==> src/rtl/mem_ctrl_pkg.sv <==
// ============================================================================
//  Module      : mem_ctrl_pkg
//  Description : Shared transfer-FSM state encoding and IM/main-memory widths.
//  Revision    : 1.0 - initial release
// ============================================================================
`default_nettype none

package mem_ctrl_pkg;

  localparam int IM_AW  = 10;
  localparam int MEM_AW = 14;
  localparam int DW     = 32;
  localparam int SZW    = 16;

  typedef enum logic [2:0] {
    IDLE = 3'd0,
    RD   = 3'd1,
    WAIT = 3'd2,
    WR   = 3'd3,
    DONE = 3'd4
  } xfer_state_t;

endpackage

`default_nettype wire

==> src/rtl/dump_checksum.sv <==
// ============================================================================
//  Module      : dump_checksum
//  Description : Modular sum of words written by the dump engine.
//                Present only when DUMP_CHECKSUM_EN is defined.
//  Revision    : 1.0 - initial release
// ============================================================================
`default_nettype none

`ifdef DUMP_CHECKSUM_EN
module dump_checksum
  import mem_ctrl_pkg::*;
(
  input  logic          clock,
  input  logic          reset,
  input  logic          clear,
  input  logic          add_en,
  input  logic [DW-1:0] data,
  output logic [DW-1:0] sum
);

  always_ff @(posedge clock or posedge reset) begin
    if (reset) begin
      sum <= '0;
    end else if (clear) begin
      sum <= '0;
    end else if (add_en) begin
      sum <= sum + data;
    end
  end

endmodule
`endif

`default_nettype wire

==> src/rtl/im_dump_controller.sv <==
// ============================================================================
//  Module      : im_dump_controller
//  Description : Copies a block of words from instruction memory into main
//                memory. Optional checksum output under DUMP_CHECKSUM_EN.
//  Revision    : 1.0 - initial release
// ============================================================================
`default_nettype none

module im_dump_controller
  import mem_ctrl_pkg::*;
(
  input  logic              clock,
  input  logic              reset,
  input  logic              dump_start,
  input  logic [IM_AW-1:0]  dump_src_addr,
  input  logic [MEM_AW-1:0] dump_dst_addr,
  input  logic [SZW-1:0]    dump_size,
  input  logic [DW-1:0]     im_rdata,
  output logic              im_enable,
  output logic              im_en_read,
  output logic              im_en_write,
  output logic [IM_AW-1:0]  im_addr,
  output logic              mem_enable,
  output logic              mem_en_read,
  output logic              mem_en_write,
  output logic [MEM_AW-1:0] mem_addr,
  output logic [DW-1:0]     mem_wdata,
  output logic              dump_busy,
  output logic              dump_done
`ifdef DUMP_CHECKSUM_EN
  ,
  output logic [DW-1:0]     dump_checksum
`endif
);

  xfer_state_t       r_state;
  logic [IM_AW-1:0]  r_src;
  logic [MEM_AW-1:0] r_dst;
  logic [SZW-1:0]    r_count;

  assign im_en_write = 1'b0;
  assign mem_en_read = 1'b0;

  // Outputs are loaded on the edge entering the state they belong to.
  always_ff @(posedge clock or posedge reset) begin
    if (reset) begin
      r_state      <= IDLE;
      r_src        <= '0;
      r_dst        <= '0;
      r_count      <= '0;
      im_enable    <= 1'b0;
      im_en_read   <= 1'b0;
      im_addr      <= '0;
      mem_enable   <= 1'b0;
      mem_en_write <= 1'b0;
      mem_addr     <= '0;
      mem_wdata    <= '0;
      dump_busy    <= 1'b0;
      dump_done    <= 1'b0;
    end else begin
      im_enable    <= 1'b0;
      im_en_read   <= 1'b0;
      mem_enable   <= 1'b0;
      mem_en_write <= 1'b0;
      dump_done    <= 1'b0;
      case (r_state)
        IDLE: begin
          if (dump_start) begin
            r_src     <= dump_src_addr;
            r_dst     <= dump_dst_addr;
            r_count   <= dump_size;
            dump_busy <= 1'b1;
            if (dump_size != '0) begin
              r_state    <= RD;
              im_enable  <= 1'b1;
              im_en_read <= 1'b1;
              im_addr    <= dump_src_addr;
            end else begin
              r_state   <= DONE;
              dump_done <= 1'b1;
            end
          end
        end
        RD: begin
          r_state <= WAIT;
        end
        WAIT: begin
          r_state      <= WR;
          mem_wdata    <= im_rdata;
          mem_addr     <= r_dst;
          mem_enable   <= 1'b1;
          mem_en_write <= 1'b1;
        end
        WR: begin
          r_count <= r_count - 1'b1;
          r_src   <= r_src + 1'b1;
          r_dst   <= r_dst + 1'b1;
          if (r_count == {{(SZW-1){1'b0}}, 1'b1}) begin
            r_state   <= DONE;
            dump_done <= 1'b1;
          end else begin
            r_state    <= RD;
            im_enable  <= 1'b1;
            im_en_read <= 1'b1;
            im_addr    <= r_src + 1'b1;
          end
        end
        DONE: begin
          r_state   <= IDLE;
          dump_busy <= 1'b0;
        end
        default: begin
          r_state   <= IDLE;
          dump_busy <= 1'b0;
        end
      endcase
    end
  end

`ifdef DUMP_CHECKSUM_EN
  dump_checksum u_dump_checksum (
    .clock  (clock),
    .reset  (reset),
    .clear  ((r_state == IDLE) && dump_start),
    .add_en (r_state == WR),
    .data   (mem_wdata),
    .sum    (dump_checksum)
  );
`endif

endmodule

`default_nettype wire
==> config.mk <==
export PLATFORM = asap7
export DESIGN_NAME = im_dump_controller
export DESIGN_NICKNAME = d
export VERILOG_FILES = /design/src/rtl/mem_ctrl_pkg.sv /design/src/rtl/dump_checksum.sv /design/src/rtl/im_dump_controller.sv
export SDC_FILE = /design/constraint.sdc
export NUM_CORES = 1
export LEC_CHECK = 0
export BUFFER_PORTS_ARGS = -buffer_cell BUFx2_ASAP7_75t_R
export CORE_AREA = 1.2 1.2 16.3 16.5
export CORNER = TC
export CTS_CLUSTER_SIZE = 16
export DETAILED_ROUTE_END_ITERATION = 7
export DIE_AREA = 0 0 17.5 17.7
export PLACE_DENSITY = 0.53
export RECOVER_POWER = 100
export SLEW_MARGIN = 0
export SYNTH_ARGS = -nofsm -noshare
export SYNTH_HDL_FRONTEND = slang
export SYNTH_SLANG_ARGS = --single-unit
==> constraint.sdc <==
# times in ps, capacitances in fF
create_clock -name clock -period 340 [get_ports clock]
set_input_delay 34 -clock clock [delete_from_list [all_inputs] [get_ports clock]]
set_output_delay 34 -clock clock [all_outputs]
set_load 2 [all_outputs]
==> impl_table.tex, run 1 <==
\begin{tabular}{lr}
\hline
Metric & Value \\
\hline
\multicolumn{2}{l}{\textbf{Critical path}} \\
\quad Cell-by-cell trace of the critical path & INVx1 -> AND3x1 -> AND3x1 -> BUFx2 -> OA21x2 -> AO21x2 \\
\quad Worst Reg2Reg Path Length in Cells & 6 \\
\quad Worst stage delay on the critical path & 81 ps \\
\quad Max Fanout on Critical Path & 10 \\
\quad Data required time of the worst path & 392 ps \\
\quad Cell with the biggest individual delay on the critical path & DFFASRHQNx1\_ASAP7\_75t\_R \\
\quad Arrival time reported for the critical path endpoint & between 300 and 400 ps \\
\quad Startpoint class of the critical path & flop \\
\quad Worst R2R Setup Slack & $\sim$16 ps \\
\quad Reg2reg end & im\_addr[1]\$\_DFFE\_PP0P\_ \\
\quad Critical path's most frequent cell & AND3x1\_ASAP7\_75t\_R \\
\quad Nature of the critical path endpoint & flop \\
\quad Setup Crit Path Kind & flop to flop \\
\quad Startpoint of the worst register-to-register path & r\_state[0]\$\_DFFE\_PP0P\_ \\
\multicolumn{2}{l}{\textbf{Floorplanning}} \\
\quad Floorplan die area & roughly 310 um2 \\
\quad Die width & 17.5 um \\
\quad Starting density of the core & 34.4\% \\
\quad Rows & 56 \\
\quad Floorplan Core Area & 227 um2 \\
\quad Vertical extent of the die & 17.7 um \\
\quad Ports & approximately 140 \\
\multicolumn{2}{l}{\textbf{Run status}} \\
\quad Run status & finished, final reports clean \\
\multicolumn{2}{l}{\textbf{Logic synthesis}} \\
\quad Most used standard cell by instance count after synthesis & DFFASRHQNx1\_ASAP7\_75t\_R \\
\quad Synth area leader & DFFASRHQNx1\_ASAP7\_75t\_R \\
\quad Count of distinct cell types in the synthesized netlist & 37 \\
\quad Async SR Flop Fraction & 100\% \\
\quad Cells after synthesis & 541 \\
\quad Sequential element share of the synthesized area & 50.1\% \\
\quad Average cell area after synthesis & 0.144 um2 \\
\quad Leading cell types by total area after synthesis & DFFASRHQNx1\_ASAP7\_75t\_R (50\%), OA21x2\_ASAP7\_75t\_R (9.7\%), INVx1\_ASAP7\_75t\_R (4.7\%) \\
\quad FF+latch count, synth & 103 \\
\quad Most frequently used flop master after synthesis & DFFASRHQNx1\_ASAP7\_75t\_R \\
\quad Count of yosys warnings during synthesis & 1 \\
\quad Top cell types by occurrence after synthesis & DFFASRHQNx1\_ASAP7\_75t\_R (103), INVx1\_ASAP7\_75t\_R (84), OA21x2\_ASAP7\_75t\_R (74) \\
\quad Share of the synthesized area in the top cell type & 50.1\% \\
\quad Synthesized cell area & 78.0 um2 \\
\multicolumn{2}{l}{\textbf{Clock tree}} \\
\quad CTS clk-pin slew, worst paths & 32 ps \\
\quad Worst-case clock buffer depth & 2 \\
\quad Post-CTS Setup Inserts & 0 \\
\quad Clk Latency, worst-skew pair & 68 ps \\
\quad Sinks on the clock net & 103 \\
\quad TritonCTS clock tree & built \\
\quad Clk Tree Root Cell & BUFx4\_ASAP7\_75t\_R \\
\quad CTS H-tree depth & 3 \\
\quad Clock buffer count from CTS & 9 \\
\multicolumn{2}{l}{\textbf{Hold path}} \\
\quad Number of stages on the worst hold path & 4 \\
\quad Launch point of the worst hold path & dump\_size[3] \\
\quad Min-delay worst type & input port to flop \\
\quad Worst min-delay path endpoint & r\_count[3]\$\_DFFE\_PP0P\_ \\
\multicolumn{2}{l}{\textbf{Placement}} \\
\quad DPL Wire Length & 1340 um \\
\quad Number of buffers added on ports & 136 \\
\quad Total placed cells including tap cells & 874 \\
\quad Routability Congestion & 0.540 \\
\quad Worst-case setup slack after placement & 32.9 ps \\
\multicolumn{2}{l}{\textbf{Timing}} \\
\quad Share of the clock period used by the worst path & between 90\% and 100\% \\
\quad Final Max Slew Viols & 0 \\
\quad Transition at the pin with the smallest max-transition slack & 301 ps \\
\quad Final setup violating endpoints & 0 \\
\quad Highest Clock Rate & 3090 MHz \\
\quad Final worst slack & 16.0 ps \\
\quad Setup Skew & 5.29 ps \\
\quad Total Negative Setup Slacks & 0 ps \\
\quad Min cycle time layout & roughly 320 ps \\
\quad Unrepaired setup endpoints after global routing & no \\
\quad Number of endpoints with negative hold slack in the final report & 0 \\
\quad Headroom to the max-slew limit & 5.86\% \\
\multicolumn{2}{l}{\textbf{Final layout}} \\
\quad Non-filler instance count after layout & between 900 and 1000 \\
\quad Area taken by flip-flops and latches & 39.0 um2 \\
\quad Number of diodes & 0 \\
\quad Layout cell share with drive strength beyond 1 & between 40\% and 50\% \\
\quad Area growth from synthesis to final layout & 29.7\% \\
\quad Fillers & 1184 \\
\quad Fin nets & 918 \\
\quad Area of the multi-input gates & 32.2 um2 \\
\multicolumn{2}{l}{\textbf{Routing}} \\
\quad DRC violation count after routing & 0 \\
\quad Drt initial violations & roughly 140 \\
\quad Via count of the routed design & 6057 \\
\quad Final WL & 1790 um \\
\quad Routed via count divided by cell count & 6.31 \\
\quad Number of iterations in the first detailed-routing pass & 4 \\
\quad DR WL/cell & 1.86 um \\
\quad Residual antenna-violating net count after detailed routing & 0 \\
\multicolumn{2}{l}{\textbf{Pwr}} \\
\quad Total power divided by cell area & 5150 nW/um2 \\
\quad Leakage dissipation & 78.3 nW \\
\quad Largest vdd supply drop & 0.00169 V \\
\quad Final Power & 0.521 mW \\
\multicolumn{2}{l}{\textbf{GRT}} \\
\quad Global-route wire length before repair & around 2800 um \\
\quad GRT overflow & 0 \\
\quad Vias in the first global route & 5662 \\
\quad GRT Util Overall & between 6 and 7\% \\
\quad Pin count of the biggest net entering global routing & 62 \\
\multicolumn{2}{l}{\textbf{Run}} \\
\quad Max Cap Viol & 0 \\
\hline
\end{tabular}
[kinds of logic (layout without fill, tap and decap cells)]
logic type	after synthesis	in the layout	synth area share (%)
AOI/OAI and AO/OA	172	172	24.2
and+or+nand+nor	140	140	16.2
buffers and inverters	120	324	8.56
DFF	103	103	50.1
xor gates and xnor gates	4	4	0.823
other	2	105	0.112
[what timing repair did]
item                       in CTS  in global routing
hold endpoints to repair       96                  3
hold buffers                   67                  3
resized for setup               0                  0
setup endpoints to repair       0                  0
[critical path, delay by kind of cell (launching register included)]
| kind | cells | cell delay, ps |
|---|---|---|
| AO/OA/AOI/OAI | 2 | 48 |
| AND/OR/NAND/NOR | 2 | 101 |
| flip-flops | 1 | 81 |
| buffers and inverters | 2 | 74 |
[worst max-delay path by stage]
stage / end / slack (ps) / from / cells after the start
after detailed placement: r_src[7]$_DFFE_PP0P_ / 33 / r_state[2]$_DFFE_PP0P_ / 6
after global placement: r_src[6]$_DFFE_PP0P_ / 38 / r_state[2]$_DFFE_PP0P_ / 6
after CTS: r_src[7]$_DFFE_PP0P_ / 26 / r_state[2]$_DFFE_PP0P_ / 6
after floorplan: dump_busy$_DFFE_PP0P_ / 32 / reset / 1
final: im_addr[1]$_DFFE_PP0P_ / 16 / r_state[0]$_DFFE_PP0P_ / 6
after global routing: r_src[5]$_DFFE_PP0P_ / 8 / r_state[1]$_DFFE_PP0P_ / 6
[sequential cells by signal (all words and copies together), names as in the netlist]
| register | flops |
|---|---|
| dump_busy | 1 |
| dump_done | 1 |
| im_addr | 10 |
| im_en_read | 1 |
| mem_addr | 14 |
| mem_en_write | 1 |
| mem_wdata | 32 |
| r_count | 16 |
| r_dst | 14 |
| r_src | 10 |
| r_state | 3 |
[per-stage QoR]
step	hold slack [ps]	area [um2]	util, %
6_report	4.92	101	44.6
2_1_floorplan	37.9	82.5	-
4_1_cts	0.509	101	44.6
5_1_grt	0.112	101	44.6
3_3_place_gp	59.4	94.4	41.6
3_5_place_dp	60.1	94.4	41.6
[cell type report]
cell class,count,share of cell area (%)
clock buffers,9,0.908
clock inverters,7,1.08
inverters,85,3.69
multi-input cells,316,31.8
flip-flops and latches,103,38.6
well taps,112,3.23
tie cells,105,4.54
repair buffers,223,16.1
[power by group]
group,switching (mW),internal [mW]
Combinational,0.0379,0.0402
Sequential,0.00155,0.250
Clock,0.131,0.0601
[routing by layer]
layer  up-vias  routed length (um)  GRT usage [%]
M7           -                   0              0
M5           0                  73           2.25
M4          80                 130           1.78
M2        3358                 714           15.9
M6           0                   0              0
M3         315                 869           14.0
M1        2304                   -              -
[cell usage in the layout, fill, tap and decap left out, types with 2 or more instances in the layout]
cell / netlist / final
AND3x1_ASAP7_75t_R: 15 / 15
AO32x1_ASAP7_75t_R: 8 / 8
OR3x1_ASAP7_75t_R: 9 / 9
AOI22x1_ASAP7_75t_R: 2 / 2
INVx4_ASAP7_75t_R: 1 / 4
NAND2x1_ASAP7_75t_R: 32 / 32
OAI21x1_ASAP7_75t_R: 17 / 17
AO22x1_ASAP7_75t_R: 3 / 3
BUFx4_ASAP7_75t_R: 0 / 9
BUFx2_ASAP7_75t_R: 26 / 219
OR4x1_ASAP7_75t_R: 9 / 9
AO21x1_ASAP7_75t_R: 33 / 33
AO221x1_ASAP7_75t_R: 5 / 5
OA21x2_ASAP7_75t_R: 74 / 74
INVx1_ASAP7_75t_R: 84 / 84
OAI22x1_ASAP7_75t_R: 4 / 4
NOR2x1_ASAP7_75t_R: 9 / 9
OR2x2_ASAP7_75t_R: 40 / 40
XOR2x2_ASAP7_75t_R: 4 / 4
AND4x1_ASAP7_75t_R: 11 / 11
DFFASRHQNx1_ASAP7_75t_R: 103 / 103
AND2x2_ASAP7_75t_R: 12 / 12
OA222x2_ASAP7_75t_R: 3 / 3
TIEHIx1_ASAP7_75t_R: 1 / 103
BUFx3_ASAP7_75t_R: 5 / 4
AOI21x1_ASAP7_75t_R: 11 / 11
OA211x2_ASAP7_75t_R: 6 / 6
TIELOx1_ASAP7_75t_R: 1 / 2
Note: power is estimated with default switching activity, not from simulation.
==> run 2: changes to the inputs <==
Clock period 340 ps to 326 ps, I/O delays scaled along.
==> run 2 against run 1 <==
Via count up 0.31%. Critical path type unchanged. First-iteration DRC count is 24% lower. Setup slack lost 6.3 ps. Maximum frequency is 2.4% higher. Routed wire length increased by 0.45%. Core utilization grew 0.37 points. Final cell count up 0.63%. Flip-flop and latch count unchanged. Global-route usage hardly changed.
==> impl_table.tex, run 2 (same netlist as run 1, synthesis figures left out) <==
\begin{tabular}{lr}
\hline
Metric & Value \\
\hline
\multicolumn{2}{l}{\textbf{GRT}} \\
\quad GRT Util Overall & 6.93\% (about the same) \\
\quad Global-route wire length before repair & 2810 um (about the same) \\
\quad Vias in the first global route & 5811 (+2.6\%) \\
\quad GRT overflow & 0 (unchanged) \\
\quad Pin count of the biggest net entering global routing & 56 (-9.7\%) \\
\multicolumn{2}{l}{\textbf{Final layout}} \\
\quad Fin nets & 924 (+0.65\%) \\
\quad Non-filler instance count after layout & 966 (+0.63\%) \\
\quad Register with the most flip-flops & mem\_wdata \\
\quad Area growth from synthesis to final layout & 30.8\% \\
\quad Layout cell share with drive strength beyond 1 & 45.6\% (+0.27 points) \\
\quad Post-route cell area & 102 um2 (+0.84\%) \\
\quad Number of diodes & 0 (unchanged) \\
\quad Max FFs per register & 32 (unchanged) \\
\quad Most frequent standard cell in the layout excluding fill and tap cells & BUFx2\_ASAP7\_75t\_R \\
\quad Largest registers & mem\_wdata: 32 flops, r\_count: 16 flops \\
\quad Most frequent cells in the layout & BUFx2\_ASAP7\_75t\_R (218), DFFASRHQNx1\_ASAP7\_75t\_R (103), TIEHIx1\_ASAP7\_75t\_R (103) \\
\multicolumn{2}{l}{\textbf{Routing}} \\
\quad Number of iterations in the first detailed-routing pass & 4 (unchanged) \\
\quad DRC violation count after routing & 0 (unchanged) \\
\quad Via count of the routed design & 6076 (+0.31\%) \\
\quad Routed via count divided by cell count & 6.29 (-0.31\%) \\
\quad Drt initial violations & 108 (-24\%) \\
\quad Final WL & 1800 um (+0.45\%) \\
\quad DR WL/cell & 1.86 um (-0.18\%) \\
\quad Residual antenna-violating net count after detailed routing & 0 (unchanged) \\
\multicolumn{2}{l}{\textbf{Run}} \\
\quad Max Cap Viol & 0 (unchanged) \\
\multicolumn{2}{l}{\textbf{Clock tree}} \\
\quad CTS clk-pin slew, worst paths & 34 ps (+2 ps) \\
\quad Post-CTS Setup Inserts & 0 (unchanged) \\
\quad Worst-case clock buffer depth & 2 (unchanged) \\
\quad TritonCTS clock tree & built \\
\quad Sinks on the clock net & 103 (unchanged) \\
\quad Clk Latency, worst-skew pair & 69 ps (about the same) \\
\quad Clock buffer count from CTS & 9 (unchanged) \\
\quad Clk Tree Root Cell & BUFx4\_ASAP7\_75t\_R \\
\quad CTS H-tree depth & 3 (unchanged) \\
\multicolumn{2}{l}{\textbf{Timing}} \\
\quad Min cycle time layout & 316 ps (-7.68 ps) \\
\quad Unrepaired setup endpoints after global routing & no \\
\quad Highest Clock Rate & 3160 MHz (+2.4\%) \\
\quad Headroom to the max-slew limit & 11.9\% (+6.0 points) \\
\quad Setup Skew & 6.18 ps (+0.889 ps) \\
\quad Share of the clock period used by the worst path & 97.0\% (+1.7 points) \\
\quad Transition at the pin with the smallest max-transition slack & 282 ps (-19.2 ps) \\
\quad Final Max Slew Viols & 0 (unchanged) \\
\quad Total Negative Setup Slacks & 0 ps (unchanged) \\
\quad Number of endpoints with negative hold slack in the final report & 0 (unchanged) \\
\quad Worst slack on hold paths & 2.13 ps (-2.79 ps) \\
\quad Final setup violating endpoints & 0 (unchanged) \\
\multicolumn{2}{l}{\textbf{Critical path}} \\
\quad Worst R2R Setup Slack & 10 ps (-6 ps) \\
\quad Startpoint class of the critical path & flop \\
\quad Cell with the biggest individual delay on the critical path & DFFASRHQNx1\_ASAP7\_75t\_R \\
\quad Data required time of the worst path & 376 ps (-16 ps) \\
\quad Startpoint of the most critical setup path & r\_state[1]\$\_DFFE\_PP0P\_ \\
\quad Cell-by-cell trace of the critical path & AND3x1 -> NAND2x1 -> AO32x1 -> BUFx2 -> OA21x2 -> AOI21x1 \\
\quad Startpoint of the worst register-to-register path & r\_state[1]\$\_DFFE\_PP0P\_ \\
\quad Stages on the worst setup path & 6 (unchanged) \\
\quad Worst Reg2Reg Path Length in Cells & 6 (unchanged) \\
\quad Setup Crit Path Kind & flop to flop \\
\quad Reg2reg end & im\_addr[3]\$\_DFFE\_PP0P\_ \\
\quad Max Fanout on Critical Path & 10 (unchanged) \\
\quad Worst stage delay on the critical path & 87 ps (+6 ps) \\
\quad Nature of the critical path endpoint & flop \\
\quad Buffers \& Inverters on Critical Path & 1 (-1) \\
\quad Kind of cell adding the most delay to the critical path & compound AO/OA/AOI/OAI gates \\
\quad Arrival time reported for the critical path endpoint & 366 ps (-10 ps) \\
\multicolumn{2}{l}{\textbf{Pwr}} \\
\quad Part of the power in the clock network & 38.1\% (+1.5 points) \\
\quad Leakage dissipation & 80.4 nW (+2.6\%) \\
\quad Largest vdd supply drop & 0.00230 V (+36\%) \\
\quad Net switching power & 0.179 mW (+5.2\%) \\
\quad Combinational group share of total power & 14.7\% (-0.3 points) \\
\quad Switching power share of the total & 32.1\% (-0.54 points) \\
\quad Total power divided by cell area & 5460 nW/um2 (+6.1\%) \\
\quad Relative contribution of sequential cells to total power & 47.2\% (-1.2 points) \\
\quad Final Power & 0.557 mW (+6.9\%) \\
\quad Internal Power & 0.378 mW (+7.8\%) \\
\multicolumn{2}{l}{\textbf{Floorplanning}} \\
\quad Vertical extent of the die & 17.7 um (unchanged) \\
\quad Starting density of the core & 34.4\% (unchanged) \\
\quad Ports & 139 (unchanged) \\
\quad Floorplan die area & 310 um2 (unchanged) \\
\quad Rows & 56 (unchanged) \\
\quad Floorplan Core Area & 227 um2 (unchanged) \\
\quad Die width & 17.5 um (unchanged) \\
\multicolumn{2}{l}{\textbf{Hold path}} \\
\quad Launch point of the worst hold path & dump\_size[11] \\
\quad Min-delay worst type & input port to flop \\
\quad Worst min-delay path endpoint & r\_count[11]\$\_DFFE\_PP0P\_ \\
\quad Number of stages on the worst hold path & 4 (unchanged) \\
\multicolumn{2}{l}{\textbf{Placement}} \\
\quad Number of buffers added on ports & 136 (unchanged) \\
\quad Routability Congestion & 0.545 (+0.81\%) \\
\quad Total placed cells including tap cells & 878 (+0.46\%) \\
\quad DPL Wire Length & 1360 um (+1.5\%) \\
\quad Cell Area, Placed & 94.9 um2 (+0.49\%) \\
\multicolumn{2}{l}{\textbf{Run status}} \\
\quad Run status & finished, final reports clean \\
\hline
\end{tabular}
## run 2: cell type report
type | instances | area (um2)
fill | 1222 | 125
sequential | 103 | 39.0
multi-input combinational | 316 | 32.2
timing repair buffer | 229 | 17.0
tie | 105 | 4.59
inverter | 85 | 3.72
tap | 112 | 3.27
clock buffer | 10 | 1.12
clock inverter | 6 | 1.04
## run 2: power by group through the flow
stage | Combinational [mW] | Clock [mW] | Sequential (mW)
global placement | 0.0677 | 0 | 0.271
global route | 0.0871 | 0.227 | 0.263
CTS | 0.0822 | 0.216 | 0.263
detailed placement | 0.0680 | 0 | 0.271
finish | 0.0819 | 0.212 | 0.263
floorplan | 0.0401 | 0 | 0.272
## run 2: what timing repair did
action / in CTS / in global routing
endpoints found under the setup margin: 0 / 0
hold buffers: 69 / 3
resized for setup: 0 / 0
hold endpoints to repair: 92 / 3
## run 2: how the worst max path moves through the flow
| stage | to | slack [ps] |
|---|---|---|
| after global routing | im_addr[3]$_DFFE_PP0P_ | 3 |
| after global placement | im_addr[7]$_DFFE_PP0P_ | 26 |
| final | im_addr[3]$_DFFE_PP0P_ | 10 |
| after detailed placement | im_addr[7]$_DFFE_PP0P_ | 21 |
| after floorplan | dump_busy$_DFFE_PP0P_ | 20 |
| after CTS | im_addr[7]$_DFFE_PP0P_ | 14 |
## run 2: layer usage
metal / track usage, % / wire length (um) / share of wire, %
M3: 14.2 / 877 / 49
M4: 1.89 / 127 / 7.1
M6: 0 / 0 / 0
M7: 0 / 0 / 0
M2: 15.6 / 715 / 40
M5: 2.20 / 75 / 4.2
## run 2: worst min-delay path, stage by stage
cell and delay, ps:
BUFx2_ASAP7_75t_R 15, BUFx2_ASAP7_75t_R 20, OAI21x1_ASAP7_75t_R 13, OAI22x1_ASAP7_75t_R 9
## run 2: metrics by stage
| step | util, % | setup slack (ps) |
|---|---|---|
| finish | 44.9 | 9.66 |
| global route | 44.9 | 3.50 |
| CTS | 45.0 | 14.4 |
| detailed placement | 41.8 | 21.0 |
| global placement | 41.8 | 25.7 |
| floorplan | - | 19.6 |
==> run 3: changes to the inputs <==
Settings changed: CORE_AREA 1.2 1.2 16.3 16.5 to 1.2 1.2 13.8 14, DIE_AREA 0 0 17.5 17.7 to 0 0 15 15.2, PLACE_DENSITY 0.53 to 0.72.
==> run 3 against run 2 <==
Routed wire length is 5.5% lower. Via count is 0.86% higher. Count of clock-buffer cells in the layout is 2 higher. Design area is 1.7% lower. Combinational power is 1% lower. Sequential power hardly changed. Global-route usage is 2.2 points higher. Largest power group unchanged. The run now ends with max-slew violations unresolved. First-iteration DRC count is 13% higher. Maximum frequency is 2.2% higher. Flip-flop and latch count stayed put.
==> impl_table.tex, run 3 (same netlist as run 1, synthesis figures left out) <==
\begin{tabular}{lr}
\hline
Metric & Value \\
\hline
\multicolumn{2}{l}{\textbf{Pwr}} \\
\quad Final Power & 0.542 mW (-2.7\%) \\
\quad Total power divided by cell area & 5410 nW/um2 (-1.0\%) \\
\quad Largest vdd supply drop & 0.00199 V (-14\%) \\
\quad Net switching power & 0.164 mW (-8.4\%) \\
\quad Combinational group share of total power & 14.9\% (+0.2 points) \\
\quad Part of the power in the clock network & 36.5\% (-1.6 points) \\
\quad Internal Power & 0.378 mW (about the same) \\
\quad Leakage dissipation & 78.8 nW (-1.9\%) \\
\quad Switching power share of the total & 30.2\% (-1.9 points) \\
\quad Relative contribution of sequential cells to total power & 48.6\% (+1.4 points) \\
\multicolumn{2}{l}{\textbf{Floorplanning}} \\
\quad Rows & 46 (-18\%) \\
\quad Starting density of the core & 50.1\% (+16 points) \\
\quad Floorplan Core Area & 156 um2 (-31\%) \\
\quad Die width & 15 um (-14\%) \\
\quad Floorplan die area & 228 um2 (-26\%) \\
\quad Ports & 139 (unchanged) \\
\quad Vertical extent of the die & 15.2 um (-14\%) \\
\multicolumn{2}{l}{\textbf{Clock tree}} \\
\quad Clk Tree Root Cell & BUFx4\_ASAP7\_75t\_R \\
\quad Post-CTS Setup Inserts & 0 (unchanged) \\
\quad Worst-case clock buffer depth & 2 (unchanged) \\
\quad Clock buffer count from CTS & 9 (unchanged) \\
\quad Clk Latency, worst-skew pair & 68 ps (about the same) \\
\quad Post-cts resize count & 0 (unchanged) \\
\quad Sinks on the clock net & 103 (unchanged) \\
\quad CTS clk-pin slew, worst paths & 30 ps (-4 ps) \\
\quad CTS H-tree depth & 3 (unchanged) \\
\quad Hold-fix buffers, CTS & 60 (-13\%) \\
\quad TritonCTS clock tree & built \\
\multicolumn{2}{l}{\textbf{Critical path}} \\
\quad Worst stage delay on the critical path & 84 ps (-3 ps) \\
\quad Kind of cell adding the most delay to the critical path & simple AND/OR/NAND/NOR gates \\
\quad Cell-by-cell trace of the critical path & AND4x1 -> AND3x1 -> AND3x1 -> BUFx2 -> OA21x2 -> AO21x2 \\
\quad Worst Reg2Reg Path Length in Cells & 6 (unchanged) \\
\quad Startpoint of the worst register-to-register path & r\_count[4]\$\_DFFE\_PP0P\_ \\
\quad Worst R2R Setup Slack & 16 ps (+7 ps) \\
\quad Cell with the biggest individual delay on the critical path & DFFASRHQNx1\_ASAP7\_75t\_R \\
\quad Setup Crit Path Kind & flop to flop \\
\quad Nature of the critical path endpoint & flop \\
\quad Buffers \& Inverters on Critical Path & 1 (unchanged) \\
\quad Critical path's most frequent cell & AND3x1\_ASAP7\_75t\_R \\
\quad Reg2reg end & im\_addr[1]\$\_DFFE\_PP0P\_ \\
\quad Data required time of the worst path & 376 ps (about the same) \\
\quad Max Fanout on Critical Path & 10 (unchanged) \\
\quad Arrival time reported for the critical path endpoint & 360 ps (-6 ps) \\
\quad Startpoint class of the critical path & flop \\
\multicolumn{2}{l}{\textbf{GRT}} \\
\quad GRT overflow & 0 (unchanged) \\
\quad GRT Util Overall & 9.11\% (+2.2 points) \\
\quad Global-route wire length before repair & 2740 um (-2.6\%) \\
\quad Pin count of the biggest net entering global routing & 104 (+86\%) \\
\quad Vias in the first global route & 5795 (-0.28\%) \\
\multicolumn{2}{l}{\textbf{Hold path}} \\
\quad Number of stages on the worst hold path & 3 (-1) \\
\quad Worst min-delay path endpoint & r\_count[10]\$\_DFFE\_PP0P\_ \\
\quad Min-delay worst type & input port to flop \\
\quad Launch point of the worst hold path & dump\_size[10] \\
\multicolumn{2}{l}{\textbf{Timing}} \\
\quad Unrepaired setup endpoints after global routing & no \\
\quad Worst slack on hold paths & 1.90 ps (-0.222 ps) \\
\quad Highest Clock Rate & 3230 MHz (+2.2\%) \\
\quad Final setup violating endpoints & 0 (unchanged) \\
\quad Final Max Slew Viols & 104 (+104) \\
\quad Share of the clock period used by the worst path & 94.9\% (-2.1 points) \\
\quad Final worst slack & 16.5 ps (+6.82 ps) \\
\quad Transition at the pin with the smallest max-transition slack & 447 ps (+165 ps) \\
\quad Min cycle time layout & 310 ps (-6.82 ps) \\
\quad Number of endpoints with negative hold slack in the final report & 0 (unchanged) \\
\quad Setup Skew & 5.85 ps (-0.334 ps) \\
\quad Headroom to the max-slew limit & -39.8\% (-52 points) \\
\quad Total Negative Setup Slacks & 0 ps (unchanged) \\
\multicolumn{2}{l}{\textbf{Final layout}} \\
\quad Largest registers & mem\_wdata: 32 flops, r\_count: 16 flops \\
\quad Number of diodes & 0 (unchanged) \\
\quad Post-route cell area & 100 um2 (-1.7\%) \\
\quad Layout cell share with drive strength beyond 1 & 45.1\% (-0.41 points) \\
\quad Max FFs per register & 32 (unchanged) \\
\quad Non-filler instance count after layout & 936 (-3.1\%) \\
\quad Most frequent cells in the layout & BUFx2\_ASAP7\_75t\_R (213), DFFASRHQNx1\_ASAP7\_75t\_R (103), TIEHIx1\_ASAP7\_75t\_R (103) \\
\quad Register with the most flip-flops & mem\_wdata \\
\quad Fillers & 851 (-30\%) \\
\quad Area of the multi-input gates & 32.2 um2 (unchanged) \\
\quad Final Core Density & 64.4\% (+20 points) \\
\quad Area growth from synthesis to final layout & 28.6\% \\
\quad Fin nets & 914 (-1.1\%) \\
\quad Most frequent standard cell in the layout excluding fill and tap cells & BUFx2\_ASAP7\_75t\_R \\
\quad Area taken by flip-flops and latches & 39.0 um2 (unchanged) \\
\multicolumn{2}{l}{\textbf{Placement}} \\
\quad Cell Area, Placed & 93.8 um2 (-1.1\%) \\
\quad Worst-case setup slack after placement & 30.7 ps (+9.70 ps) \\
\quad Routability Congestion & 0.528 (-3.1\%) \\
\quad DPL Wire Length & 1240 um (-9.1\%) \\
\quad Total placed cells including tap cells & 853 (-2.8\%) \\
\quad Number of buffers added on ports & 136 (unchanged) \\
\multicolumn{2}{l}{\textbf{Routing}} \\
\quad Drt initial violations & 122 (+13\%) \\
\quad DR WL/cell & 1.81 um (-2.5\%) \\
\quad Residual antenna-violating net count after detailed routing & 0 (unchanged) \\
\quad Via count of the routed design & 6128 (+0.86\%) \\
\quad Number of iterations in the first detailed-routing pass & 4 (unchanged) \\
\quad Final WL & 1700 um (-5.5\%) \\
\quad Routed via count divided by cell count & 6.55 (+4.1\%) \\
\quad DRC violation count after routing & 0 (unchanged) \\
\multicolumn{2}{l}{\textbf{Run status}} \\
\quad Failing checks & max-slew violations \\
\quad Run status & complete, but fails checks \\
\multicolumn{2}{l}{\textbf{Run}} \\
\quad Max Cap Viol & 0 (unchanged) \\
\hline
\end{tabular}
-- run 3: changes by cell type in the layout (fill, tap and decap cells not counted) --
| cell | previous run | this run |
|---|---|---|
| BUFx2_ASAP7_75t_R | 218 | 213 |
| BUFx3_ASAP7_75t_R | 8 | 6 |
| BUFx6f_ASAP7_75t_R | 3 | 2 |
| CKINVDCx6p67_ASAP7_75t_R | 1 | 0 |
| INVx1_ASAP7_75t_R | 85 | 83 |
| INVx2_ASAP7_75t_R | 0 | 1 |
| INVx3_ASAP7_75t_R | 0 | 4 |
| INVx4_ASAP7_75t_R | 3 | 0 |
| INVx5_ASAP7_75t_R | 1 | 0 |
-- run 3: worst max-delay path by stage --
stage / start / endpoint / slack, ps / depth (start not counted)
floorplan: reset / dump_busy$_DFFE_PP0P_ / 20 / 1
global placement: r_state[2]$_DFFE_PP0P_ / r_dst[9]$_DFFE_PP0P_ / 39 / 6
detailed placement: r_state[2]$_DFFE_PP0P_ / r_dst[9]$_DFFE_PP0P_ / 31 / 6
CTS: r_state[2]$_DFFE_PP0P_ / r_dst[9]$_DFFE_PP0P_ / 25 / 6
global route: r_count[4]$_DFFE_PP0P_ / im_addr[1]$_DFFE_PP0P_ / 12 / 6
finish: r_count[4]$_DFFE_PP0P_ / im_addr[1]$_DFFE_PP0P_ / 16 / 6
-- run 3: tightest hold or removal path, cell delays in order --
cell and delay (ps):
BUFx2_ASAP7_75t_R 16, AO32x1_ASAP7_75t_R 18, OR2x2_ASAP7_75t_R 21
-- run 3: area by class of cell --
cell class / count / share of cell area (%)
Tap cell: 92 / 2.68
Clock inverter: 4 / 0.538
Multi-Input combinational cell: 316 / 32.1
Clock buffer: 12 / 1.27
Timing Repair Buffer: 219 / 16.2
Inverter: 85 / 3.75
Tie cell: 105 / 4.58
Sequential cell: 103 / 38.9
-- run 3: power groups by stage --
stage / registers [mW] / clock network (mW) / logic (mW)
floorplan: 0.272 / 0 / 0.0401
global placement: 0.271 / 0 / 0.0670
detailed placement: 0.272 / 0 / 0.0674
CTS: 0.263 / 0.201 / 0.0798
global route: 0.264 / 0.214 / 0.0853
finish: 0.264 / 0.198 / 0.0807
-- run 3: routing by layer --
metal	global-route usage, %	vias up	wire length, um
M6	0	0	0
M5	3.11	0	66
M4	2.12	80	153
M7	0	-	0
M1	-	2296	-
M3	19.1	406	864
M2	20.1	3346	610
